$ cat src/rtl/mul_issue.sv
`default_nettype none
// ============================================================================
// mul_issue : request sequencer for the two-cycle execute_mul multiplier,
//             with operand hold during the result cycle and a result register.
// Rev 1.0
// ============================================================================
module mul_issue #(
  parameter int TAG_W = 5,
  parameter int REGSZ = 32
) (
  input  logic             clk,
  input  logic             reset,
  input  logic             req_valid,
  output logic             req_ready,
  input  logic [5:0]       req_op,
  input  logic [REGSZ-1:0] req_a,
  input  logic [REGSZ-1:0] req_b,
  input  logic [TAG_W-1:0] req_tag,
  input  logic             flush,
  output logic             mul_enable,
  output logic [5:0]       mul_op,
  output logic [REGSZ-1:0] mul_a,
  output logic [REGSZ-1:0] mul_b,
  input  logic [REGSZ-1:0] mul_out,
  input  logic             mul_ov,
  output logic             res_valid,
  input  logic             res_ready,
  output logic [REGSZ-1:0] res_value,
  output logic             res_ov,
  output logic [TAG_W-1:0] res_tag,
  output logic             busy
);

  typedef enum logic [1:0] {
    IDLE  = 2'd0,
    ISSUE = 2'd1,
    SUM   = 2'd2
  } state_e;

  state_e             state_q, state_d;
  logic [5:0]         op_q, op_d;
  logic [REGSZ-1:0]   a_q, a_d;
  logic [REGSZ-1:0]   b_q, b_d;
  logic [TAG_W-1:0]   tag_q, tag_d;
  logic               res_valid_q, res_valid_d;
  logic [REGSZ-1:0]   res_value_q, res_value_d;
  logic               res_ov_q, res_ov_d;
  logic [TAG_W-1:0]   res_tag_q, res_tag_d;
  logic               capture;
  logic               accept;

  always_comb begin
    capture     = (state_q == SUM) && (!res_valid_q || res_ready);
    req_ready   = !flush && ((state_q == IDLE) || capture);
    accept      = req_valid && req_ready;

    state_d     = state_q;
    op_d        = op_q;
    a_d         = a_q;
    b_d         = b_q;
    tag_d       = tag_q;
    res_valid_d = res_valid_q;
    res_value_d = res_value_q;
    res_ov_d    = res_ov_q;
    res_tag_d   = res_tag_q;

    if (flush) begin
      // Kill everything in flight and held; operands are left as they were.
      state_d     = IDLE;
      res_valid_d = 1'b0;
    end else begin
      if (accept) begin
        op_d  = req_op;
        a_d   = req_a;
        b_d   = req_b;
        tag_d = req_tag;
      end

      case (state_q)
        IDLE:    if (accept) state_d = ISSUE;
        ISSUE:   state_d = SUM;
        SUM:     if (capture) state_d = accept ? ISSUE : IDLE;
        default: state_d = IDLE;
      endcase

      // A capture overrides a simultaneous drain: the slot refills in place.
      if (capture) begin
        res_valid_d = 1'b1;
        res_value_d = mul_out;
        res_ov_d    = mul_ov;
        res_tag_d   = tag_q;
      end else if (res_valid_q && res_ready) begin
        res_valid_d = 1'b0;
      end
    end
  end

  always_ff @(posedge clk or negedge reset) begin
    if (!reset) begin
      state_q     <= IDLE;
      op_q        <= '0;
      a_q         <= '0;
      b_q         <= '0;
      tag_q       <= '0;
      res_valid_q <= 1'b0;
      res_value_q <= '0;
      res_ov_q    <= 1'b0;
      res_tag_q   <= '0;
    end else begin
      state_q     <= state_d;
      op_q        <= op_d;
      a_q         <= a_d;
      b_q         <= b_d;
      tag_q       <= tag_d;
      res_valid_q <= res_valid_d;
      res_value_q <= res_value_d;
      res_ov_q    <= res_ov_d;
      res_tag_q   <= res_tag_d;
    end
  end

  assign mul_enable = (state_q == ISSUE);
  assign mul_op     = op_q;
  assign mul_a      = a_q;
  assign mul_b      = b_q;
  assign res_valid  = res_valid_q;
  assign res_value  = res_value_q;
  assign res_ov     = res_ov_q;
  assign res_tag    = res_tag_q;
  assign busy       = (state_q != IDLE) || res_valid_q;

endmodule
`default_nettype wire

$ cat config.mk
export PLATFORM = asap7
export DESIGN_NAME = mul_issue
export DESIGN_NICKNAME = d
export VERILOG_FILES = /design/src/rtl/mul_issue.sv
export SDC_FILE = /design/constraint.sdc
export NUM_CORES = 1
export LEC_CHECK = 0
export BUFFER_PORTS_ARGS = -buffer_cell BUFx2_ASAP7_75t_R
export CORE_ASPECT_RATIO = 1.4
export CORE_UTILIZATION = 47
export CORNER = WC
export CTS_CLUSTER_DIAMETER = 30
export DETAILED_ROUTE_END_ITERATION = 10
export PLACE_DENSITY_LB_ADDON = 0.1
export SLEW_MARGIN = 20
export SYNTH_ARGS = -nofsm -noshare
export SYNTH_HDL_FRONTEND = slang
export SYNTH_SLANG_ARGS = --single-unit
$ cat constraint.sdc
# times in ps, capacitances in fF
create_clock -name clk -period 320 [get_ports clk]
set_input_delay 80 -clock clk [delete_from_list [all_inputs] [get_ports clk]]
set_output_delay 80 -clock clk [all_outputs]
set_load 5 [all_outputs]
==> impl_metrics.py, run 1 <==
metrics = {
    "global_routing": {
        "grt_max_degree": 40,
        "grt_pass1_vias": 7141,
        "grt-ovfl-total": 0,
        "grtUsageTotal_pct": 11.9,
        "grt_first_pass_wirelength_um": 3500,
    },
    "timing": {
        "fin_crit_sh_pct": 138,
        "rsz0062_at_grt": "true",
        "tightest_slew_ps": 135,
        "layout_min_cycle_time_ps": 441,
        "worst_slack_ps": -121,
        "slew_viol_final": 0,
        "fmax_mhz": 2270,
        "hold_violations": 0,
        "worst_clock_skew_ps": 7.34,
        "slew_headroom_pct": 57.9,
        "setup_violations": 228,
    },
    "pwr": {
        "ir_drop_mv": 7.07,
        "power_w": 0.00130,
        "power_per_cell_area_mw_per_mm2": 10100,
        "p_leak_nw": 1470,
    },
    "finish": {
        "final_area_um2": 128,
        "fillCellCount": 854,
        "final_util_pct": 75.3,
        "nNetsFinal": 1146,
        "n_antenna_cell": 0,
        "layout-drive-gt1-share_pct": 54.2,
        "syn_to_final_growth_pct": 57.8,
    },
    "hold_path": {
        "min_from": "req_a[14]",
        "hp-class": "input pin to flop",
    },
    "die": {
        "initial_core_util_pct": 47.7,
        "die_w_um": 13.1,
        "io_pins": 225,
        "coreArea_um2": 170,
        "dieArea_um2": 230,
        "placementRows": 57,
        "die_h_um": 17.6,
    },
    "clock_tree": {
        "cts_made_buffers": 17,
        "numClockSinks": 116,
        "clk_pin_slew_worst_paths_ps": 21,
        "root_buffer": "BUFx4",
        "clockBufferDepth": 2,
        "cts_tree": "built",
        "clock_latency_ps": 121,
        "htree_num_levels": 4,
    },
    "logic_synthesis": {
        "synth_common_cells": "INVx1 (119), DFFASRHQNx1 (116), AND5x1 (75)",
        "seq_area_frac_synth_pct": 54.1,
        "synth.largest_area_cell": "DFFASRHQNx1",
        "ys_seq_elements": 116,
        "synth_top_area_share_pct": 54.1,
        "yosys_warnings": 1,
        "postSynth.asyncResetShare_pct": 100,
        "avgSynthCellArea_um2": 0.151,
        "synthFlopType": "DFFASRHQNx1",
        "synth_cell_types": 21,
        "synth_area_um2": 81.3,
        "synth.area.top_cells": "DFFASRHQNx1 (54%), AND5x1 (11%), INVx1 (6.4%)",
        "syn_inst": 538,
        "synth_most_common_cell": "INVx1",
    },
    "placement": {
        "gp_routability_congestion": 0.558,
        "dpl_cell_area_um2": 104,
        "dp_hpwl_um": 1480,
        "io_buffers": 224,
        "dp_slack_ps": -36.2,
    },
    "setup_path": {
        "end_kind": "output port",
        "cp-startpoint": "state_q[1]$_DFFE_PN0P_",
        "start_kind": "flop",
        "critPathArrivalTime_ps": 361,
        "rrSetupSlack_ps": -80,
        "cp.required_ps": 240,
        "critical_path_class": "flop to output port",
        "reg2reg_from": "state_q[1]$_DFFE_PN0P_",
        "path_max_fanout": 3,
    },
    "route": {
        "wl_um": 2320,
        "drtAntennaViolNets": 0,
        "avgViaCountPerCell": 6.53,
        "drt_iter0_drc": 101,
        "avgRoutedWirePerCell_um": 2.00,
        "first_pass_iters": 4,
        "dr_total_vias": 7571,
        "drc": 0,
    },
    "run": {
        "drv_cap": 0,
    },
    "outcome": {
        "violations": "negative setup slack",
        "outcome": "finished, violations left",
    },
}
flip-flops by register name, indices dropped and copies added, names as in the netlist:
name       cells
tag_q          5
mul_a         32
res_valid      1
mul_b         32
res_value     32
state_q        2
mul_op         6
res_tag        5
res_ov         1
worst max-delay path: stages, from the launching register on:
cell         delay (ps)
DFFASRHQNx1         102
OR3x2                65
AND3x4               41
BUFx6f               30
worst paths after layout:
check                                                  to  cells past startpoint
worst min register to register       tag_q[4]$_DFFE_PN0P_                      2
worst max register to register       tag_q[1]$_DFFE_PN0P_                      8
min in group asynchronous       res_value[15]$_DFFE_PN0P_                      3
max in group asynchronous           mul_a[16]$_DFFE_PN0P_                      4
worst max-delay path                            req_ready                      3
worst min-delay path                mul_a[14]$_DFFE_PN0P_                      3
cell families after synthesis:
logic type	after synthesis	share of synthesized area [%]
flops	116	54.1
compound gates	115	14.0
buf+inv	182	14.4
simple gates	124	17.5
other cells	1	0.0538
power by group:
group          internal, W  total (W)  switching [W]
clock             0.000242   0.000377       0.000135
combinational     0.000254   0.000524       0.000268
sequential        0.000375   0.000395      0.0000199
timing repair:
item                       4_1_cts  5_1_grt
setup endpoints to repair      227      228
resized for setup              182       64
pin swaps                        5       11
setup buffers                  105       49
hold buffers                     3        0
cloned                          12        3
hold endpoints to repair        36        0
metal layers:
metal | vias up | wire [um] | track usage (%)
M1 | 2777 | - | -
M2 | 4033 | 723 | 23.7
M3 | 616 | 1220 | 25.5
M4 | 145 | 247 | 4.34
M5 | 0 | 132 | 4.59
M6 | 0 | 0 | 0
M7 | - | 0 | 0
cell type report:
class,count,area [um2],area share (%)
repair buffers,423,38.5,30.0
clock buffers,25,4.71,3.67
multi-input cells,239,26.9,20.9
clock inverters,6,0.452,0.352
tie cells,116,5.07,3.95
well taps,114,3.32,2.59
flip-flops and latches,116,44.0,34.3
inverters,120,5.47,4.26
cells in the final DEF (no fill, tap or decap), types with 2 or more instances in the layout:
master	instances
BUFx2	252
BUFx6f	34
AO21x1	27
INVx2	7
BUFx4f	2
AND5x1	70
AND5x2	5
BUFx10	21
BUFx5	3
AND3x1	2
BUFx3	117
AO21x2	49
OR5x1	38
OA21x2	39
BUFx12f	17
INVx1	110
TIEHIx1	116
INVx3	7
DFFASRHQNx1	116
per-stage QoR:
step	setup TNS, ps	std cells	hold WS (ps)
3_5_place_dp	-2432	965	102
2_1_floorplan	-1580	653	51.8
3_3_place_gp	-1918	965	103
4_1_cts	-11570	1116	15.4
6_report	-10442	1159	17.7
5_1_grt	-12433	1159	10.6
Note: power is estimated with default switching activity, not from simulation.
==> inputs of run 2 (changes only) <==
--- a/config.mk
+++ b/config.mk
@@ -6,12 +6,15 @@
 export NUM_CORES = 1
 export LEC_CHECK = 0
 export BUFFER_PORTS_ARGS = -buffer_cell BUFx2_ASAP7_75t_R
+export CELL_PAD_IN_SITES_DETAIL_PLACEMENT = 2
+export CELL_PAD_IN_SITES_GLOBAL_PLACEMENT = 2
 export CORE_ASPECT_RATIO = 1.4
-export CORE_UTILIZATION = 47
+export CORE_UTILIZATION = 30
 export CORNER = WC
 export CTS_CLUSTER_DIAMETER = 30
+export CTS_CLUSTER_SIZE = 8
 export DETAILED_ROUTE_END_ITERATION = 10
-export PLACE_DENSITY_LB_ADDON = 0.1
+export PLACE_DENSITY = 0.9
 export SLEW_MARGIN = 20
 export SYNTH_ARGS = -nofsm -noshare
 export SYNTH_HDL_FRONTEND = slang
==> impl_metrics.py, run 2 (synthesis gave the netlist of run 1 again) <==
metrics = {
    "finish": {
        "layout.cells.most_common": "BUFx2",
        "fillCellCount": 1750,
        "syn_to_final_growth_pct": 60.1,
        "nNetsFinal": 1160,
        "n_antenna_cell": 0,
        "final_cells": 1201,
        "final_cell_mix": "BUFx2 (258), DFFASRHQNx1 (116), TIEHIx1 (116)",
        "layout-drive-gt1-share_pct": 55.1,
    },
    "die": {
        "die_h_um": 21.5,
        "io_pins": 225,
        "dieArea_um2": 342,
        "die_w_um": 15.9,
        "coreArea_um2": 266,
        "placementRows": 71,
        "initial_core_util_pct": 30.6,
    },
    "timing": {
        "fin_crit_sh_pct": 139,
        "tightest_slew_ps": 170,
        "hold_violations": 0,
        "layout_min_cycle_time_ps": 445,
        "setup_violations": 228,
        "slew_headroom_pct": 47.0,
        "fin_hold_ws_ps": 14.7,
        "slew_viol_final": 0,
        "fmax_mhz": 2240,
        "worst_slack_ps": -125,
        "rsz0062_at_grt": "true",
        "worst_clock_skew_ps": 7.14,
    },
    "setup_path": {
        "reg2reg_from": "state_q[1]$_DFFE_PN0P_",
        "path_max_fanout": 3,
        "critical_path_class": "flop to output port",
        "start_kind": "flop",
        "rrSetupSlack_ps": -88,
        "end_kind": "output port",
        "critPathArrivalTime_ps": 365,
        "worstReg2RegEnd": "mul_a[29]$_DFFE_PN0P_",
        "ff2ff_path_depth": 8,
        "cp.required_ps": 240,
    },
    "hold_path": {
        "min_from": "req_a[16]",
        "hp-class": "input pin to flop",
        "hold_end": "mul_a[16]$_DFFE_PN0P_",
        "holdPathStages": 3,
    },
    "route": {
        "avgRoutedWirePerCell_um": 2.86,
        "drc": 0,
        "drtAntennaViolNets": 0,
        "avgViaCountPerCell": 6.73,
        "drt_iter0_drc": 247,
        "dr_total_vias": 8088,
        "wl_um": 3440,
        "first_pass_iters": 4,
    },
    "global_routing": {
        "grt-ovfl-total": 0,
        "grt_pass1_vias": 7929,
        "grt_first_pass_wirelength_um": 4740,
        "grt_max_degree": 44,
        "grtUsageTotal_pct": 11.5,
    },
    "pwr": {
        "p_clk_share_pct": 29.3,
        "power_frac_seq_pct": 29.8,
        "p_switching_w": 0.000455,
        "ir_drop_mv": 2.99,
        "p_leak_nw": 1480,
        "swShare_pct": 33.9,
        "p_comb_share_pct": 40.9,
        "power_w": 0.00134,
        "power_per_cell_area_mw_per_mm2": 10300,
        "p_int_w": 0.000885,
    },
    "placement": {
        "dp_cells": 1000,
        "dp_hpwl_um": 1850,
        "gp_routability_congestion": 0.555,
        "io_buffers": 224,
    },
    "clock_tree": {
        "clockBufferDepth": 2,
        "numClockSinks": 116,
        "clk_pin_slew_worst_paths_ps": 22,
        "root_buffer": "BUFx4",
        "cts_tree": "built",
        "cts_made_buffers": 17,
        "clock_latency_ps": 125,
        "htree_num_levels": 4,
    },
    "outcome": {
        "outcome": "finished, violations left",
        "violations": "negative setup slack",
    },
    "run": {
        "drv_cap": 0,
    },
}
==> run 2: cell count changes in the layout (fill, tap and decap cells not counted), moves of 4 or more <==
cell,delta
BUFx12f,-4
INVx2,+4
INVx1,-4
BUFx2,+6
BUFx6f,+9
==> run 2: stage by stage <==
step	setup TNS, ps	instance area (um2)	util [%]	worst slack (ps)
after floorplan	-1580	87.7	-	-33.2
after global placement	-2464	106	39.8	-33.2
after detailed placement	-3074	106	39.8	-41.1
after CTS	-12242	126	47.3	-132
after global routing	-16002	130	48.9	-144
final	-13028	130	48.9	-125
==> run 2: how the worst max path moves through the flow <==
stage               slack [ps]                        to  cells past startpoint                   start
floorplan                  -33                 req_ready                      3   res_valid$_DFFE_PN0P_
global placement           -33  res_value[1]$_DFFE_PN0P_                      4  state_q[1]$_DFFE_PN0P_
detailed placement         -41        res_ov$_DFFE_PN0P_                      4  state_q[1]$_DFFE_PN0P_
CTS                       -132                 req_ready                      3  state_q[1]$_DFFE_PN0P_
global route              -144                      busy                      4  state_q[0]$_DFFE_PN0P_
finish                    -125                 req_ready                      3  state_q[1]$_DFFE_PN0P_
==> run 2: layout make-up <==
class                   count  area, um2  area share, %
clock buffers              26       4.88           3.75
clock inverters             5      0.408          0.314
inverters                 120       5.50           4.22
multi-input cells         239       26.6           20.5
flip-flops and latches    116       44.0           33.8
well taps                 142       4.14           3.18
tie cells                 116       5.07           3.90
repair buffers            437       39.6           30.4
==> run 2: power by group through the flow <==
stage          sequential (W)  clock, W  combinational (W)
6_report             0.000400  0.000393           0.000548
5_1_grt              0.000403  0.000412           0.000567
4_1_cts              0.000395  0.000394           0.000500
3_5_place_dp         0.000401         0           0.000399
3_3_place_gp         0.000399         0           0.000394
2_1_floorplan        0.000397         0           0.000277
==> run 2: layer usage <==
layer	GRT usage [%]	vias up	wire length, um
M2	21.2	4548	1050
M6	0	2	0
M3	25.3	580	1850
M1	-	2806	-
M4	4.76	150	343
M7	0	-	0
M5	4.67	2	196
==> run 2: critical path: stages (launching register included) <==
cell and delay, ps:
DFFASRHQNx1 108, OR3x2 68, AND3x2 34, BUFx6f 29
==> run 2: timing repair <==
action                                  in CTS  in global routing
gates resized for setup                    205                 50
gates cloned                                20                  3
hold buffers                                 2                  0
pin swaps                                    5                  7
endpoints found under the setup margin     227                228
hold endpoints to repair                    23                  0
setup buffers                              103                 52
==> inputs of run 3 (changes only) <==
--- a/config.mk
+++ b/config.mk
@@ -9,12 +9,12 @@
 export CELL_PAD_IN_SITES_DETAIL_PLACEMENT = 2
 export CELL_PAD_IN_SITES_GLOBAL_PLACEMENT = 2
 export CORE_ASPECT_RATIO = 1.4
-export CORE_UTILIZATION = 30
+export CORE_UTILIZATION = 33
 export CORNER = WC
 export CTS_CLUSTER_DIAMETER = 30
 export CTS_CLUSTER_SIZE = 8
 export DETAILED_ROUTE_END_ITERATION = 10
-export PLACE_DENSITY = 0.9
+export PLACE_DENSITY = 0.93
 export SLEW_MARGIN = 20
 export SYNTH_ARGS = -nofsm -noshare
 export SYNTH_HDL_FRONTEND = slang
==> constraint.sdc (replaced) <==
# times in ps, capacitances in fF
create_clock -name clk -period 460 [get_ports clk]
set_input_delay 115 -clock clk [delete_from_list [all_inputs] [get_ports clk]]
set_output_delay 115 -clock clk [all_outputs]
set_load 5 [all_outputs]
==> impl_metrics.py, run 3 (synthesis gave the netlist of run 1 again) <==
metrics = {
    "global_routing": {
        "grt_first_pass_wirelength_um": 3750,
        "grtUsageTotal_pct": 9.59,
        "grt-ovfl-total": 0,
        "grt_max_degree": 59,
        "grt_pass1_vias": 6846,
    },
    "finish": {
        "fillCellCount": 1574,
        "final_util_pct": 44.8,
        "syn_to_final_growth_pct": 33.9,
        "multi_input_comb_area_um2": 25.7,
        "final_cell_mix": "BUFx2 (244), INVx1 (118), DFFASRHQNx1 (116), TIEHIx1 (116), AND5x1 (75)",
        "layout-drive-gt1-share_pct": 43.6,
        "ff_latch_area_um2": 44.0,
        "nNetsFinal": 982,
        "n_antenna_cell": 0,
        "layout.cells.most_common": "BUFx2",
    },
    "route": {
        "wl_m2_um": 794,
        "drc": 0,
        "drtAntennaViolNets": 0,
        "dr_total_vias": 6860,
        "drt_iter0_drc": 119,
        "wl_um": 2480,
        "wl_m4_um": 285,
        "wl_m3_um": 1260,
        "avgRoutedWirePerCell_um": 2.44,
        "avgViaCountPerCell": 6.75,
        "first_pass_iters": 3,
    },
    "die": {
        "io_pins": 225,
        "dieArea_um2": 314,
        "die_h_um": 20.6,
        "die_w_um": 15.3,
        "placementRows": 68,
        "coreArea_um2": 243,
        "initial_core_util_pct": 33.5,
    },
    "setup_path": {
        "start_kind": "flop",
        "critPathArrivalTime_ps": 368,
        "critical_path_class": "flop to output port",
        "end_kind": "output port",
        "cp.required_ps": 345,
        "path_max_fanout": 4,
    },
    "timing": {
        "hold_violations": 0,
        "slew_viol_final": 0,
        "fin_crit_sh_pct": 105,
        "slew_headroom_pct": 44.5,
        "rsz0062_at_grt": "true",
        "fmax_mhz": 2070,
        "layout_min_cycle_time_ps": 483,
        "worst_slack_ps": -22.9,
        "worst_clock_skew_ps": 6.81,
        "setup_violations": 2,
        "tightest_slew_ps": 178,
    },
    "run": {
        "drv_cap": 0,
    },
    "clock_tree": {
        "clk_pin_slew_worst_paths_ps": 21,
        "root_buffer": "BUFx4",
        "numClockSinks": 116,
        "cts_tree": "built",
        "hold_buffers": 0,
        "clock_latency_ps": 122,
        "cts_made_buffers": 17,
        "htree_num_levels": 4,
        "clockBufferDepth": 2,
    },
    "pwr": {
        "ir_drop_mv": 1.94,
        "power_per_cell_area_mw_per_mm2": 7550,
        "p_leak_nw": 1010,
    },
    "placement": {
        "dp_slack_ps": 25.6,
        "io_buffers": 224,
        "dp_hpwl_um": 1760,
        "gp_routability_congestion": 0.567,
    },
    "outcome": {
        "violations": "negative setup slack",
        "outcome": "finished, violations left",
    },
    "hold_path": {
        "hp-class": "input pin to async pin",
    },
}
==> run 3: cell count changes in the layout (fill, tap and decap cells not counted), sizes merged <==
cell	delta
BUF	-178
==> run 3: stage by stage <==
stage	hold slack [ps]	area [um2]	instances	total power [W]	TNS, ps
2_1_floorplan	86.8	86.3	653	0.000468	0
3_3_place_gp	101	102	974	0.000547	0
3_5_place_dp	102	102	974	0.000552	0
4_1_cts	11.4	109	1016	0.000827	-44.5
5_1_grt	6.19	109	1017	0.000847	-83.2
6_report	8.76	109	1017	0.000822	-35.7
==> run 3: area by class of cell <==
type,count,share of cell area (%)
well taps,136,3.64
clock buffers,26,4.58
repair buffers,259,18.0
clock inverters,5,0.361
flip-flops and latches,116,40.4
tie cells,116,4.66
multi-input cells,239,23.6
inverters,120,4.85
==> run 3: critical path, stage by stage, from the launching register on <==
cell         delay (ps)
DFFASRHQNx1         111
OR3x2                67
AND3x1               30
BUFx3                36
==> run 3: path summary, 6_finish.rpt <==
check	from	to	slack, ps	cells after the start
max in group asynchronous	reset	tag_q[1]$_DFFE_PN0P_	293	2
worst min register to register	tag_q[4]$_DFFE_PN0P_	tag_q[4]$_DFFE_PN0P_	101	2
worst max register to register	state_q[1]$_DFFE_PN0P_	mul_b[18]$_DFFE_PN0P_	18	7
worst max-delay path	state_q[1]$_DFFE_PN0P_	req_ready	-23	3
min in group clk	req_a[31]	mul_a[31]$_DFFE_PN0P_	51	3
worst min-delay path	reset	res_value[19]$_DFFE_PN0P_	9	1
==> run 3: timing repair <==
| action | in CTS | in global routing |
|---|---|---|
| setup buffers | 9 | 1 |
| setup endpoints to repair | 3 | 3 |
| resized for setup | 7 | 2 |
| pin swaps | 1 | 0 |
| cloned | 2 | 0 |
==> run 3: per-layer routing <==
| layer | up-vias | part of all wire, % | track usage [%] |
|---|---|---|---|
| M1 | 2450 | - | - |
| M2 | 3769 | 32 | 18.3 |
| M3 | 493 | 51 | 20.1 |
| M4 | 148 | 12 | 4.56 |
| M5 | 0 | 5.6 | 3.93 |
| M6 | 0 | 0 | 0 |
| M7 | - | 0 | 0 |
==> run 3: power by group <==
part / leakage (nW) / switching [W] / internal (W)
registers: 276 / 0.0000135 / 0.000261
logic: 629 / 0.000170 / 0.000104
clock network: 108 / 0.0000952 / 0.000177
total: 1010 / 0.000278 / 0.000543
